## src/rtl/riscuinho_ng_pkg.sv

```systemverilog
// Shared types and defaults for the riscuinho_ng test monitor.
package riscuinho_ng_pkg;

  typedef enum logic [1:0] {
    StRun     = 2'd0,
    StPass    = 2'd1,
    StFail    = 2'd2,
    StTimeout = 2'd3
  } mon_state_t;

  localparam logic [31:0] TohostAddrDefault  = 32'h0000_0FF0;
  localparam logic [31:0] ConsoleAddrDefault = 32'h0000_0FF4;

  // Expand byte enables into a 32-bit data mask.
  function automatic logic [31:0] strb_mask(input logic [3:0] strb);
    return {{8{strb[3]}}, {8{strb[2]}}, {8{strb[1]}}, {8{strb[0]}}};
  endfunction

endpackage

```

## src/rtl/riscuinho_ng_wdog.sv

```systemverilog
// Saturating cycle counter with watchdog expiry compare; counts only while enabled.
module riscuinho_ng_wdog #(
  parameter int unsigned TIMEOUT_CYCLES = 100000
) (
  input  logic        clk,
  input  logic        rst_n,
  input  logic        en,
  output logic [31:0] cycles,
  output logic        expire
);

  localparam bit          WdogOn    = (TIMEOUT_CYCLES != 0);
  localparam logic [31:0] LastCycle = WdogOn ? 32'(TIMEOUT_CYCLES - 1) : 32'd0;

  logic [31:0] cycles_q;

  always_ff @(posedge clk or negedge rst_n) begin
    if (!rst_n) begin
      cycles_q <= '0;
    end else if (en && (cycles_q != '1)) begin
      cycles_q <= cycles_q + 32'd1;
    end
  end

  assign cycles = cycles_q;
  assign expire = WdogOn && en && (cycles_q == LastCycle);

endmodule

```

## src/rtl/riscuinho_ng_test_monitor.sv

```systemverilog
// Store-traffic snooper: end-of-test detection, exit code, watchdog, signature and console.
module riscuinho_ng_test_monitor
  import riscuinho_ng_pkg::*;
#(
  parameter logic [31:0] TOHOST_ADDR    = TohostAddrDefault,
  parameter logic [31:0] CONSOLE_ADDR   = ConsoleAddrDefault,
  parameter logic [31:0] SIG_BASE       = 32'h0000_0000,
  parameter int unsigned SIG_WORDS      = 32,
  parameter int unsigned TIMEOUT_CYCLES = 100000
) (
  input  logic        clk,
  input  logic        rst_n,
  input  logic        bus_valid,
  input  logic        bus_ready,
  input  logic        bus_we,
  input  logic [31:0] bus_addr,
  input  logic [31:0] bus_wdata,
  input  logic [3:0]  bus_wstrb,
  output logic        done,
  output logic        pass,
  output logic        timeout,
  output logic [30:0] exit_code,
  output logic [31:0] cycles,
  output logic [31:0] sig,
  output logic [15:0] sig_count,
  output logic        con_valid,
  output logic [7:0]  con_char
);

  // 33-bit bounds so a window ending at the top of memory cannot wrap.
  localparam logic [32:0] SigLo = {1'b0, SIG_BASE};
  localparam logic [32:0] SigHi = {1'b0, SIG_BASE} + 33'(4 * SIG_WORDS);

  mon_state_t  state_q, state_d;
  logic [30:0] exit_q, exit_d;
  logic [31:0] sig_q, sig_d;
  logic [15:0] cnt_q, cnt_d;
  logic        con_valid_q, con_valid_d;
  logic [7:0]  con_char_q, con_char_d;

  logic running, expire, xfer, hit_tohost, hit_con, hit_sig;

  assign running    = (state_q == StRun);
  assign xfer       = bus_valid & bus_ready & bus_we;
  assign hit_tohost = xfer && (bus_addr[31:2] == TOHOST_ADDR[31:2]) && (bus_wstrb == 4'hF);
  assign hit_con    = xfer && (bus_addr[31:2] == CONSOLE_ADDR[31:2]) && bus_wstrb[0];
  assign hit_sig    = xfer && ({1'b0, bus_addr} >= SigLo) && ({1'b0, bus_addr} < SigHi);

  riscuinho_ng_wdog #(
    .TIMEOUT_CYCLES(TIMEOUT_CYCLES)
  ) u_wdog (
    .clk   (clk),
    .rst_n (rst_n),
    .en    (running),
    .cycles(cycles),
    .expire(expire)
  );

  always_comb begin
    state_d     = state_q;
    exit_d      = exit_q;
    sig_d       = sig_q;
    cnt_d       = cnt_q;
    con_valid_d = hit_con;
    con_char_d  = hit_con ? bus_wdata[7:0] : con_char_q;
    if (running) begin
      // Even TOHOST values are not end-of-test markers; TOHOST outranks expiry.
      if (hit_tohost && bus_wdata[0]) begin
        if (bus_wdata == 32'd1) begin
          state_d = StPass;
        end else begin
          state_d = StFail;
          exit_d  = bus_wdata[31:1];
        end
      end else if (expire) begin
        state_d = StTimeout;
      end
      if (hit_sig) begin
        sig_d = {sig_q[30:0], sig_q[31]} ^ (bus_wdata & strb_mask(bus_wstrb));
        if (cnt_q != 16'hFFFF) begin
          cnt_d = cnt_q + 16'd1;
        end
      end
    end
  end

  always_ff @(posedge clk or negedge rst_n) begin
    if (!rst_n) begin
      state_q     <= StRun;
      exit_q      <= '0;
      sig_q       <= '0;
      cnt_q       <= '0;
      con_valid_q <= 1'b0;
      con_char_q  <= '0;
    end else begin
      state_q     <= state_d;
      exit_q      <= exit_d;
      sig_q       <= sig_d;
      cnt_q       <= cnt_d;
      con_valid_q <= con_valid_d;
      con_char_q  <= con_char_d;
    end
  end

  assign done      = (state_q != StRun);
  assign pass      = (state_q == StPass);
  assign timeout   = (state_q == StTimeout);
  assign exit_code = exit_q;
  assign sig       = sig_q;
  assign sig_count = cnt_q;
  assign con_valid = con_valid_q;
  assign con_char  = con_char_q;

endmodule

```

## config.mk

```make
export PLATFORM = asap7
export DESIGN_NAME = riscuinho_ng_test_monitor
export DESIGN_NICKNAME = d
export VERILOG_FILES = /design/src/rtl/riscuinho_ng_pkg.sv /design/src/rtl/riscuinho_ng_wdog.sv /design/src/rtl/riscuinho_ng_test_monitor.sv
export SDC_FILE = /design/constraint.sdc
export NUM_CORES = 1
export LEC_CHECK = 0
export ABC_AREA = 1
export BUFFER_PORTS_ARGS = -buffer_cell BUFx2_ASAP7_75t_R
export CAP_MARGIN = 20
export CORE_MARGIN = 1.2
export CORE_UTILIZATION = 57
export CORNER = BC
export DETAILED_ROUTE_END_ITERATION = 8
export PLACE_DENSITY = 0.9
export SETUP_SLACK_MARGIN = 10.0
export SLEW_MARGIN = 20
export SYNTH_ARGS = -nofsm -noshare
export SYNTH_HDL_FRONTEND = slang
export SYNTH_SLANG_ARGS = --single-unit
```

## constraint.sdc

```tcl
# times in ps, capacitances in fF
create_clock -name clk -period 250 [get_ports clk]
set_input_delay 37.5 -clock clk [delete_from_list [all_inputs] [get_ports clk]]
set_output_delay 37.5 -clock clk [all_outputs]
set_load 3 [all_outputs]
```

After elaboration in Yosys (flattened, before gate mapping) --
Cells that the tools add are included.
Word-level totals: RAM bits 0, output and inout bits 123, latch bits 0, memories kept 0, register bits after elaboration 122, input bits 73, word-level logic and storage cells 42, ROM bits 0
Cells by class: add/subtract/negate cells 2, div/mod/pow operators 0, bitwise operators 5, muxes and demuxes 3, magnitude comparators 1, multiply operators 0, reductions and logical operators 15, shifts and indexed selects 0, equal/unequal tests 9
Operators with widths (number):
- 30-bit by 10-bit == test with 1-bit output (second input constant) | 2
- 32-bit by 1-bit adder with 32-bit output (second input constant) | 1
- 32-bit AND | 1
- 32-bit by 1-bit == test with 1-bit output (second input constant) | 1
- 32-bit by 17-bit == test with 1-bit output (second input constant) | 1
- 32-bit by 8-bit less-than comparator with 1-bit output (second input constant) | 1
- 32-bit != test (second input constant) | 1
- 32-bit bitwise XOR | 1
- 16-bit by 1-bit adder with 16-bit output (second input constant) | 1
- 16-bit != test (second input constant) | 1
- 1-bit logical AND | 8
- 2-bit two-way mux | 3
- 3-bit AND reduction | 2
- 4-bit == test (second input constant) | 1
- 2-bit AND reduction | 2
- 2-bit nonzero test | 2
- 1-bit AND | 2
- 2-bit by 1-bit == test with 1-bit output (second input constant) | 1
- 2-bit == test (second input constant) | 1
- 2-bit logical NOT | 1
- 1-bit NOT | 1

Depth between registers and ports, before layout --
Gate-level depths: netlist of the first run.
word-level depth 7, mapped depth 11, depth with buffers taken out 10

Modules after synthesis --
From an unflattened synthesis of the first run, not the netlist that was laid out.
Unflattened totals: cell total of the unflattened synthesis 946, area total of the unflattened synthesis 130.170 um^2
Modules (own cells, without submodules):
- riscuinho_ng_test_monitor | times used 1, area each 91.767 um^2, cells each 640, sequential area each 34.117 um^2
- riscuinho_ng_wdog | times used 1, area each 38.404 um^2, cells each 306, sequential area each 12.131 um^2

Worst setup path before layout of the first run --
OpenSTA, ideal clock, no wires.
kind reg2reg, start point reg u_wdog.cycles_q[0], in the netlist u_wdog.cycles[0], end point reg u_wdog.cycles_q[27], in the netlist u_wdog.cycles[27], slack 30.9 ps, data required time 235.0 ps, cell stages (with the launch flop) 11, library setup time 15.0 ps, buffers on the path 1, clock period less this slack 219.1 ps, arrival time 204.1 ps, cell sequence DFFASRHQNx1 NOR2x2 NAND2x2 NOR2x2 AND3x2 NAND2x2 NOR2x2 NOR2x2 INVx4 BUFx12f OAI21x1
On the way: cells in the longest elaborated chain, start to end 2, elaborated cells on any way between the ends 3, those cells by class add/sub (1); eq/ne (1); reduce/logical (1)
Ends and longest elaborated chain:
- start, declared | RTL line riscuinho_ng_wdog.sv:15 | logic [31:0] cycles_q;
- start signal, assigned | RTL line riscuinho_ng_wdog.sv:21 | cycles_q <= cycles_q + 32'd1;
- branches (longest 2 deep; another with 32-bit by 1-bit adder with 32-bit output)
Several ways; the timed one is not identified. A chain may end at the register's enable or synchronous reset.

Worst setup path after layout of the first run --
start point reg state_q[1], end point out done
On the way: cells in the longest elaborated chain, start to end 1
Ends and longest elaborated chain:
- start, declared | RTL line riscuinho_ng_test_monitor.sv:34 | mon_state_t state_q, state_d;
- start signal, assigned | RTL line riscuinho_ng_test_monitor.sv:89 | state_q <= StRun;
- start signal, assigned | RTL line riscuinho_ng_test_monitor.sv:96 | state_q <= state_d;
- 2-bit nonzero test | RTL line riscuinho_ng_test_monitor.sv:105 | assign done = (state_q != StRun);
- end, declared | RTL line riscuinho_ng_test_monitor.sv:19 | output logic done,
Every way passes these cells.

==> results of run 1 <==
state kept, by name, indices dropped and copies added, names as in the netlist:
signal / flops
sig: 32
exit_code: 31
state_q: 2
sig_count: 16
con_valid: 1
con_char: 8
u_wdog.cycles: 32
cell usage in the layout (no fill, tap or decap), types with 3 or more instances in the layout:
master and instances:
INVx3 6, XOR2x1 6, OR4x1 8, NAND3x1 50, BUFx6f 7, INVx2 5
AOI21x1 10, BUFx2 226, NOR2x1 119, BUFx3 31, OR5x1 4, NAND2x2 5
INVx1 147, INVx5 5, OAI21x1 61, AND3x1 27, DFFASRHQNx1 122, XOR2x2 58
NAND2x1 131, AND4x1 9, NOR2x2 14, TIEHIx1 122, AO21x1 42, AND2x2 16
INVx4 4, NOR3x1 13, BUFx10 16, OA21x2 3
stage by stage:
stage                     hold WS (ps)  instance area [sq um]  total power (W)  utilization, %
after floorplan                  20.60                  125.7        0.0005436               -
after global placement           43.25                  143.4        0.0006029           69.23
after detailed placement         44.06                  143.4        0.0006040           69.23
after CTS                       0.2632                  150.9         0.001386           72.88
after global routing             3.858                  151.2         0.001421           73.01
final                            5.652                  151.2         0.001385           73.01
what timing repair did:
item                                   4_1_cts  5_1_grt
setup buffers                                4        1
setup endpoints to repair                    6        3
endpoints found under the hold margin       67        1
hold buffers                                33        1
gates resized for setup                      2        4
path summary, 6_finish.rpt:
| check | from | end | slack [ps] | cells past startpoint |
|---|---|---|---|---|
| max in group asynchronous | rst_n | sig[18] | 165 | 4 |
| setup / recovery | state_q[1] | done | 17 | 4 |
| hold reg to reg | sig_count[3] | sig_count[3] | 45 | 1 |
| hold / removal | bus_wdata[16] | exit_code[15] | 6 | 4 |
| setup reg to reg | u_wdog.cycles[1] | u_wdog.cycles[11] | 18 | 9 |
| min in group asynchronous | rst_n | exit_code[2] | 11 | 3 |
area by class of cell:
class | count | area, sq um
clock buffer | 18 | 3.601
clock inverter | 13 | 1.123
fill | 960 | 55.90
inverter | 154 | 6.896
multi-input combinational | 584 | 64.57
sequential | 122 | 46.25
tap | 106 | 3.091
tie | 122 | 5.336
timing repair buffer | 265 | 20.32
power breakdown:
part / leakage, nW / switching [W] / internal (W)
combinational: 71.1 / 0.0000844 / 0.0000543
clock: 4.27 / 0.000342 / 0.000435
sequential: 13.3 / 0.0000000000000688 / 0.000469
worst max-delay path: stages, from the launching register on:
cell	delay [ps]
DFFASRHQNx1	45
AND2x4	25
INVx4	16
BUFx6f	21
BUFx2	20
per-layer routing:
metal	up-vias	track usage [%]	wire length, microns	part of all wire, %
M1	3376	-	-	-
M2	4787	24.60	838	32
M3	661	24.17	1339	51
M4	125	3.329	339	13
M5	2	3.427	122	4.6
M6	2	0	0	0
M7	-	0	0	0
Yosys cell counts (all sizes together) (4+ instances only):
library cell,n,share of area [%]
NAND2,136,10
OR4,8,0.68
AND4,9,0.76
XOR2,64,8.6
AND3,28,2.0
AO21,42,3.1
AND2,17,1.2
DFFASRHQN,122,38
INV,154,5.7
NOR2,133,10
OAI21,61,5.9
BUF,31,2.3
NOR3,13,1.7
OR5,4,0.39
AOI21,10,0.97
NAND3,51,6.9
cells by family (layout without fill, tap and decap cells):
group | Yosys count | in the layout | synth area share (%)
simple gates | 400 | 400 | 34.23
buf+inv | 185 | 450 | 8.028
flops | 122 | 122 | 38.41
compound gates | 119 | 119 | 10.57
xor+xnor | 65 | 65 | 8.730
other cells | 1 | 122 | 0.03632
==> summary.md, run 1 <==
| Metric | Value |
|---|---|
| WL/cell | `1.907 microns` |
| HP Class | `input pin to flop` |
| H-tree Lvls | `4` |
| Netlist cell types | `33` |
| Vias per cell | `approximately 6.5` |
| Critical Path RT | `between 200 and 250 ps` |
| Yosys warning count | `1` |
| Final period utilization | `93.30%` |
| Ys flop type | `DFFASRHQNx1` |
| Total power per unit cell area | `9160 nW/um^2` |
| Die area | `286.8 sq um` |
| Vias | `8953` |
| Num CTS Buffers | `17` |
| Worst Setup End Kind | `output port` |
| Minimum clock period | `233.3 ps` |
| Inst Count DP | `1314` |
| Setup TNS | `0 ps` |
| Core ar. | `207.1 sq um` |
| Diodes inserted | `0` |
| First-pass GRT wire length | `4.231 mm` |
| Worst-margin pin slew | `133.3 ps` |
| RSZ-0062 raised after global routing | `false` |
| I/O Buffers | `193` |
| CP Launch Type | `flop` |
| Drt total wl | `2.639 mm` |
| ANT nets after route | `0` |
| Max Cap Viol | `0` |
| TritonRoute pass-1 iters | `6` |
| Critical path arrival | `between 150 and 200 ps` |
| Setup violators final | `0` |
| CTS Buffer Depth | `2` |
| Reg clk slew, reported paths | `between 10 and 15 ps` |
| Ports | `196` |
| Register area share after synthesis | `about two fifths` |
| Die Height | `16.93 microns` |
| RD Place Congestion | `0.5634` |
| GRT overflow | `0` |
| Syn Inst Count | `approximately 890` |
| Die W | `16.93 microns` |
| Hpwl dp | `2.049 mm` |
| TritonCTS clock tree | `built` |
| CTS sink cnt | `122` |
| Status | `finished clean` |
| Critical Path Fanout Max | `12` |
| Area grow syn2layout | `25.56%` |
| Post-Place Setup Slack | `10.50 ps` |
| Static leakage | `88.69 nW` |
| Crit path kind | `flop to output port` |
| Largest net degree at the start of global routing | `39` |
| Root Driver | `BUFx4` |
| Max-slew headroom | `about three fifths` |
| GRT Util Overall | `11.38%` |
| Worst Skew | `around 5.3 ps` |
| Avg Inst Size Synth | `0.1350 sq um` |
| Row count | `53` |
| Slew Viols, Final | `0` |
| DRC | `0` |
| IR drop worst, VDD | `4.924 mV` |
| Final Net Count | `1339` |
| Hold Vio Cnt, Final | `0` |
| Post-route setup slack | `16.74 ps` |
| Post-route insts no fill | `1384` |
| Starting density of the core | `between 50 and 60%` |
| Synth Cell Area | `120.4 sq um` |
| Initial drt markers | `147` |
| Clk Latency, worst-skew pair | `63 ps` |
| Vias in the first global route | `a little under 9k` |
| Flops & latches, synth | `122` |
| Async set-reset flop share out of synthesis | `100.0%` |
| Share of cells above drive strength 1 | `between 30% and 40%` |
| FMAX | `4287 MHz` |
Power figures use the tool's default switching activity.
==> run 2, diff against run 1 <==
--- a/config.mk
+++ b/config.mk
@@ -8,6 +8,7 @@
 export ABC_AREA = 1
 export BUFFER_PORTS_ARGS = -buffer_cell BUFx2_ASAP7_75t_R
 export CAP_MARGIN = 20
+export CORE_ASPECT_RATIO = 1.25
 export CORE_MARGIN = 1.2
 export CORE_UTILIZATION = 57
 export CORNER = BC
==> run 2 against run 1 <==
Compared with the run above:
- critical path depth up 6
- first-iteration DRC count up 45%
- hold slack worse by 0.96 ps
- non-clock buffer count up 4
- largest power group unchanged
- critical path type is now flop to flop
- clock-buffer cell count up 1
- register-to-register slack worse by 5 ps
- die area up 0.16%
- sequential share of layout area down 0.34 points
- sequential cell count unchanged
- clock skew up 0.13 ps
- clock power up 5.1%
- core utilization up 1.4 points
==> summary.md, run 2 (same netlist as run 1, synthesis figures left out) <==
| Metric | Value |
|---|---|
| Clk Latency, worst-skew pair | `63 ps (about the same)` |
| Final Net Count | `1343 (was 1339)` |
| Hold Vio Cnt, Final | `0 (unchanged)` |
| FMAX | `4227 MHz (was 4287 MHz)` |
| Core ar. | `205.6 sq um (was 207.1 sq um)` |
| Die area | `287.2 sq um (was 286.8 sq um)` |
| CTS Buffer Depth | `2 (unchanged)` |
| Worst-margin pin slew | `150.4 ps (was 133.3 ps)` |
| Die W | `15.40 microns (was 16.93 microns)` |
| H-tree Lvls | `4 (unchanged)` |
| Area grow syn2layout | `26.99% (was 25.56%)` |
| GRT overflow | `0 (unchanged)` |
| Reg clk slew, reported paths | `13 ps (was 12 ps)` |
| Initial drt markers | `213 (was 147)` |
| DRC | `0 (unchanged)` |
| HP Class | `input pin to flop (unchanged)` |
| Crit path kind | `flop to flop (was flop to output port)` |
| Vias | `9080 (was 8953)` |
| Diodes inserted | `0 (unchanged)` |
| GRT Util Overall | `11.59% (was 11.38%)` |
| CP top delay family | `simple AND/OR/NAND/NOR gates (was buffers and inverters)` |
| Max-slew headroom | `52.99% (was 58.34%)` |
| Ports | `196 (unchanged)` |
| Total power per unit cell area | `9332 nW/um^2 (was 9160 nW/um^2)` |
| TritonRoute pass-1 iters | `4 (was 6)` |
| Slew Viols, Final | `0 (unchanged)` |
| Hpwl dp | `2.075 mm (was 2.049 mm)` |
| First-pass GRT wire length | `4.316 mm (was 4.231 mm)` |
| Hold_sp | `bus_wdata[13] (was bus_wdata[16])` |
| Slowest-stage cell, CP | `DFFASRHQNx1 (unchanged)` |
| Tot Pwr | `0.001427 W (was 0.001385 W)` |
| Die Height | `18.65 microns (was 16.93 microns)` |
| Max incr delay on CP | `48 ps (was 45 ps)` |
| Row count | `59 (was 53)` |
| Vias in the first global route | `8818 (was 8673)` |
| Commonest non-fill, non-tap cell in the layout | `BUFx2 (unchanged)` |
| CTS sink cnt | `122 (unchanged)` |
| Setup TNS | `0 ps (unchanged)` |
| CP Launch Type | `flop (unchanged)` |
| Crit path from | `u_wdog.cycles[0] (was state_q[1])` |
| Cells along the critical path | `NOR2x2, NAND2x2, BUFx3, INVx1, NAND2x1, NOR2x1, NAND2x1, NOR2x1, OA21x2, XOR2x2 (was AND2x4, INVx4, BUFx6f, BUFx2)` |
| Largest net degree at the start of global routing | `47 (was 39)` |
| IR drop worst, VDD | `4.810 mV (was 4.924 mV)` |
| Final period utilization | `94.64% (was 93.30%)` |
| Most frequent cells in the layout | `225 x BUFx2, 147 x INVx1, 131 x NAND2x1 (was 226 x BUFx2, 147 x INVx1, 131 x NAND2x1)` |
| TritonCTS clock tree | `built (unchanged)` |
| Minimum clock period | `236.6 ps (was 233.3 ps)` |
| Static leakage | `89.58 nW (was 88.69 nW)` |
| Max Cap Viol | `0 (unchanged)` |
| Worst Setup End Kind | `flop (was output port)` |
| Vias per cell | `6.481 (was 6.469)` |
| Worst Path Buf+Inv | `2 (was 3)` |
| Critical Path RT | `297 ps (was 213 ps)` |
| Drt total wl | `2.738 mm (was 2.639 mm)` |
| Num CTS Buffers | `17 (unchanged)` |
| Status | `finished clean (unchanged)` |
| Root Driver | `BUFx4 (unchanged)` |
| RD Place Congestion | `0.5507 (was 0.5634)` |
| WL/cell | `1.954 microns (was 1.907 microns)` |
| Starting density of the core | `58.57% (was 58.15%)` |
| Reg2reg start | `u_wdog.cycles[0] (was u_wdog.cycles[1])` |
| Worst Skew | `5.453 ps (was 5.327 ps)` |
| I/O Buffers | `193 (unchanged)` |
| RSZ-0062 raised after global routing | `true (was false)` |
| Setup violators final | `0 (unchanged)` |
| ANT nets after route | `0 (unchanged)` |
| Critical path arrival | `284 ps (was 196 ps)` |
| Critical Path Fanout Max | `6 (was 12)` |
| Share of cells above drive strength 1 | `31.80% (was 31.53%)` |
-- run 2: cell count changes in the layout (fill, tap and decap cells not counted) --
cell and change:
BUFx6f +1, CKINVDCx5p33 +3, BUFx2 -1, INVx5 +1, INVx3 -4, BUFx8 +1, BUFx3 +4
-- run 2: worst register-to-register path: cells and delay by family (launching register included) --
family	cells	stage delay [ps]
buf+inv	2	29
flops	1	48
compound gates	1	15
simple gates	6	106
xor+xnor	1	24
-- run 2: area by class of cell --
type	count	area [sq um]
timing repair buffer	269	20.75
clock inverter	13	1.881
tie	122	5.336
clock buffer	19	3.776
fill	972	52.68
tap	118	3.441
multi-input combinational	584	64.57
sequential	122	46.25
inverter	154	6.911
-- run 2: stage by stage --
stage               worst slack, ps  hold slack, ps  instances  area (sq um)  utilization (%)
floorplan                     30.89           20.60       1013         125.7                -
global placement              14.24           43.04       1325         143.8            69.92
detailed placement            11.22           44.00       1325         143.8            69.92
CTS                           9.457           2.009       1393         152.1            74.00
global route                  5.291           3.400       1401         152.9            74.38
finish                        13.40           4.690       1401         152.9            74.38
-- run 2: final timing paths --
| check | endpoint | slack [ps] | depth (start not counted) |
|---|---|---|---|
| worst max-delay path | u_wdog.cycles[15] | 13 | 10 |
| worst max register to register | u_wdog.cycles[15] | 13 | 10 |
| worst min-delay path | exit_code[12] | 5 | 4 |
| max in group asynchronous | exit_code[9] | 171 | 4 |
| min in group asynchronous | sig[22] | 9 | 3 |
| worst min register to register | sig_count[3] | 44 | 1 |
-- run 2: what timing repair did --
action	CTS	global route
setup buffers	4	7
setup endpoints to repair	2	24
hold buffers	32	1
resized for setup	2	3
pin swaps	1	0
hold endpoints to repair	50	2
-- run 2: layer usage --
metal  part of all wire [%]  GRT usage [%]  vias up  wire, microns
M7                        0              0        -              0
M6                        0              0        0              0
M5                      4.0          3.140        0            109
M4                       12          3.537      130            335
M3                       54          26.74      676           1479
M2                       30          22.69     4888            813
M1                        -              -     3386              -
-- run 2: where the power goes --
group          internal, W       switching [W]
registers         0.000469  0.0000000000000646
logic            0.0000556           0.0000852
clock network     0.000459            0.000359
total             0.000983            0.000444
==> run 3, diff against run 2 <==
--- a/config.mk
+++ b/config.mk
@@ -8,12 +8,15 @@
 export ABC_AREA = 1
 export BUFFER_PORTS_ARGS = -buffer_cell BUFx2_ASAP7_75t_R
 export CAP_MARGIN = 20
+export CELL_PAD_IN_SITES_DETAIL_PLACEMENT = 0
+export CELL_PAD_IN_SITES_GLOBAL_PLACEMENT = 2
 export CORE_ASPECT_RATIO = 1.25
 export CORE_MARGIN = 1.2
-export CORE_UTILIZATION = 57
+export CORE_UTILIZATION = 36
 export CORNER = BC
 export DETAILED_ROUTE_END_ITERATION = 8
-export PLACE_DENSITY = 0.9
+export GPL_TIMING_DRIVEN = 0
+export PLACE_DENSITY = 0.89
 export SETUP_SLACK_MARGIN = 10.0
 export SLEW_MARGIN = 20
 export SYNTH_ARGS = -nofsm -noshare
==> run 3 against run 2 <==
Compared with the run above:
- final cell count grew 3.4%
- power grew 2.7%
- maximum frequency is essentially flat
- core utilization shrank 27 points
- hold slack gained 0.13 ps
- first-iteration DRC count shrank 43%
- clock power grew 4.6%
- critical path depth shrank 5
- sequential share of layout area shrank 0.47 points
- combinational power is essentially flat
- critical path type is now flop to output port
==> summary.md, run 3 (same netlist as run 1, synthesis figures left out) <==
| Metric | Value |
|---|---|
| Status | `finished clean (unchanged)` |
| RD Place Congestion | `0.5342 (was 0.5507)` |
| Critical Path RT | `213 ps (was 297 ps)` |
| Reg clk slew, reported paths | `12 ps (was 13 ps)` |
| Static leakage | `92.92 nW (was 89.58 nW)` |
| Die Height | `22.85 microns (was 18.65 microns)` |
| First-pass GRT wire length | `4.599 mm (was 4.316 mm)` |
| ANT nets after route | `0 (unchanged)` |
| Fillcell total | `1862 (was 972)` |
| RSZ-0062 raised after global routing | `true (unchanged)` |
| Slowest-stage cell, CP | `DFFASRHQNx1 (unchanged)` |
| CP dominant cell by count | `BUFx12f` |
| I/O Buffers | `189 (was 193)` |
| DRC | `0 (unchanged)` |
| Worst Path Buf+Inv | `4 (was 2)` |
| Final period utilization | `94.57% (was 94.64%)` |
| Root Driver | `BUFx4 (unchanged)` |
| Setup violators final | `0 (unchanged)` |
| TritonCTS clock tree | `built (unchanged)` |
| Critical path arrival | `199 ps (was 284 ps)` |
| Share of cells above drive strength 1 | `32.64% (was 31.80%)` |
| Vias per cell | `6.173 (was 6.481)` |
| Minimum clock period | `236.4 ps (was 236.6 ps)` |
| Die W | `18.76 microns (was 15.40 microns)` |
| Starting density of the core | `36.46% (was 58.57%)` |
| FMAX | `4230 MHz (was 4227 MHz)` |
| HP Class | `input pin to flop (unchanged)` |
| Initial drt markers | `122 (was 213)` |
| Vias | `8944 (was 9080)` |
| Hpwl dp | `2.348 mm (was 2.075 mm)` |
| GRT overflow | `0 (unchanged)` |
| Setup TNS | `0 ps (unchanged)` |
| Max incr delay on CP | `45 ps (was 48 ps)` |
| Max Cap Viol | `0 (unchanged)` |
| Slew Viols, Final | `0 (unchanged)` |
| Final Net Count | `1359 (was 1343)` |
| Ports | `196 (unchanged)` |
| CTS sink cnt | `122 (unchanged)` |
| Commonest non-fill, non-tap cell in the layout | `BUFx2 (unchanged)` |
| GRT Util Overall | `8.587% (was 11.59%)` |
| Worst-margin pin slew | `102.3 ps (was 150.4 ps)` |
| Critical Path Fanout Max | `10 (was 6)` |
| Cells along the critical path | `AND2x4, INVx3, BUFx12f, BUFx12f, BUFx2 (was NOR2x2, NAND2x2, BUFx3, INVx1, NAND2x1, NOR2x1, NAND2x1, NOR2x1, OA21x2, XOR2x2)` |
| Largest net degree at the start of global routing | `46 (was 47)` |
| IR drop worst, VDD | `5.649 mV (was 4.810 mV)` |
| Area grow syn2layout | `28.97% (was 26.99%)` |
| Max-slew headroom | `68.03% (was 52.99%)` |
| Die area | `428.6 sq um (was 287.2 sq um)` |
| Hold Vio Cnt, Final | `0 (unchanged)` |
| Diodes inserted | `0 (unchanged)` |
| CP top delay family | `buffers and inverters (was simple AND/OR/NAND/NOR gates)` |
| Crit path kind | `flop to output port (was flop to flop)` |
| TritonRoute pass-1 iters | `4 (unchanged)` |
| Worst Skew | `3.907 ps (was 5.453 ps)` |
| Vias in the first global route | `8607 (was 8818)` |
| Most frequent cells in the layout | `241 x BUFx2, 147 x INVx1, 130 x NAND2x1 (was 225 x BUFx2, 147 x INVx1, 131 x NAND2x1)` |
| CTS Buffer Depth | `2 (unchanged)` |
| Worst Setup End Kind | `output port (was flop)` |
| Row count | `75 (was 59)` |
| Num CTS Buffers | `17 (unchanged)` |
| Post-Place Setup Slack | `-6.318 ps (was 11.22 ps)` |
| CP Launch Type | `flop (unchanged)` |
| Clk Latency, worst-skew pair | `63 ps (about the same)` |
| Core ar. | `330.2 sq um (was 205.6 sq um)` |
| Tot Pwr | `0.001465 W (was 0.001427 W)` |
| Total power per unit cell area | `9435 nW/um^2 (was 9332 nW/um^2)` |
| WL/cell | `2.066 microns (was 1.954 microns)` |
| H-tree Lvls | `4 (unchanged)` |
| Post-route setup slack | `13.58 ps (was 13.40 ps)` |
| Drt total wl | `2.994 mm (was 2.738 mm)` |
-- run 3: changes by cell type in the layout (fill, tap and decap cells not counted), moves of 2 or more --
cell	before	now
BUFx12	1	3
BUFx12f	0	4
BUFx16f	0	2
BUFx2	225	241
BUFx3	35	39
BUFx6f	8	0
CKINVDCx5p33	3	0
INVx3	2	5
INVx4	4	2
INVx5	6	3
-- run 3: timing repair --
item,in CTS,in global routing
hold buffers,34,0
endpoints found under the hold margin,67,0
resized for setup,10,2
setup buffers,9,20
pin swaps,2,7
setup endpoints to repair,19,25
-- run 3: final timing paths --
path	depth (start not counted)	end	slack (ps)	startpoint
max	5	done	14	state_q[0]
min	4	exit_code[20]	5	bus_wdata[21]
max reg2reg	10	u_wdog.cycles[15]	18	u_wdog.cycles[6]
min reg2reg	1	sig_count[3]	45	sig_count[3]
max in group asynchronous	5	sig_count[7]	132	rst_n
min in group asynchronous	3	u_wdog.cycles[4]	8	rst_n
-- run 3: per-layer routing --
layer	wire [microns]	vias up	global-route usage, %
M7	0	-	0
M6	0	0	0
M5	132	4	3.078
M4	288	118	2.906
M3	1508	449	17.86
M2	1063	4953	18.01
M1	-	3420	-
-- run 3: area by class of cell --
| class | count | area (sq um) | area share (%) |
|---|---|---|---|
| clock inverter | 8 | 0.6853 | 0.4412 |
| timing repair buffer | 254 | 19.45 | 12.52 |
| clock buffer | 24 | 4.564 | 2.938 |
| buffer | 31 | 3.193 | 2.056 |
| tap | 150 | 4.374 | 2.816 |
| tie | 122 | 5.336 | 3.436 |
| sequential | 122 | 46.25 | 29.78 |
| multi-input combinational | 584 | 64.57 | 41.58 |
| inverter | 154 | 6.882 | 4.431 |
-- run 3: tightest hold or removal path, delay by kind of cell --
family | cells | cell delay [ps]
buf+inv | 2 | 25
simple gates | 2 | 17
-- run 3: power breakdown --
group               switching (W)  total [W]  internal [W]
clock                    0.000333   0.000856      0.000523
sequential     0.0000000000000598   0.000469      0.000469
combinational           0.0000842   0.000140     0.0000562
-- run 3: metrics by stage --
step           instance area (sq um)  hold slack, ps  util [%]  std cells
2_1_floorplan                  125.7           20.60         -       1013
3_3_place_gp                   143.9           43.34     43.56       1352
3_5_place_dp                   144.5           43.67     43.76       1354
4_1_cts                        153.4           1.695     46.45       1429
5_1_grt                        155.3           1.690     47.03       1449
6_report                       155.3           4.815     47.03       1449
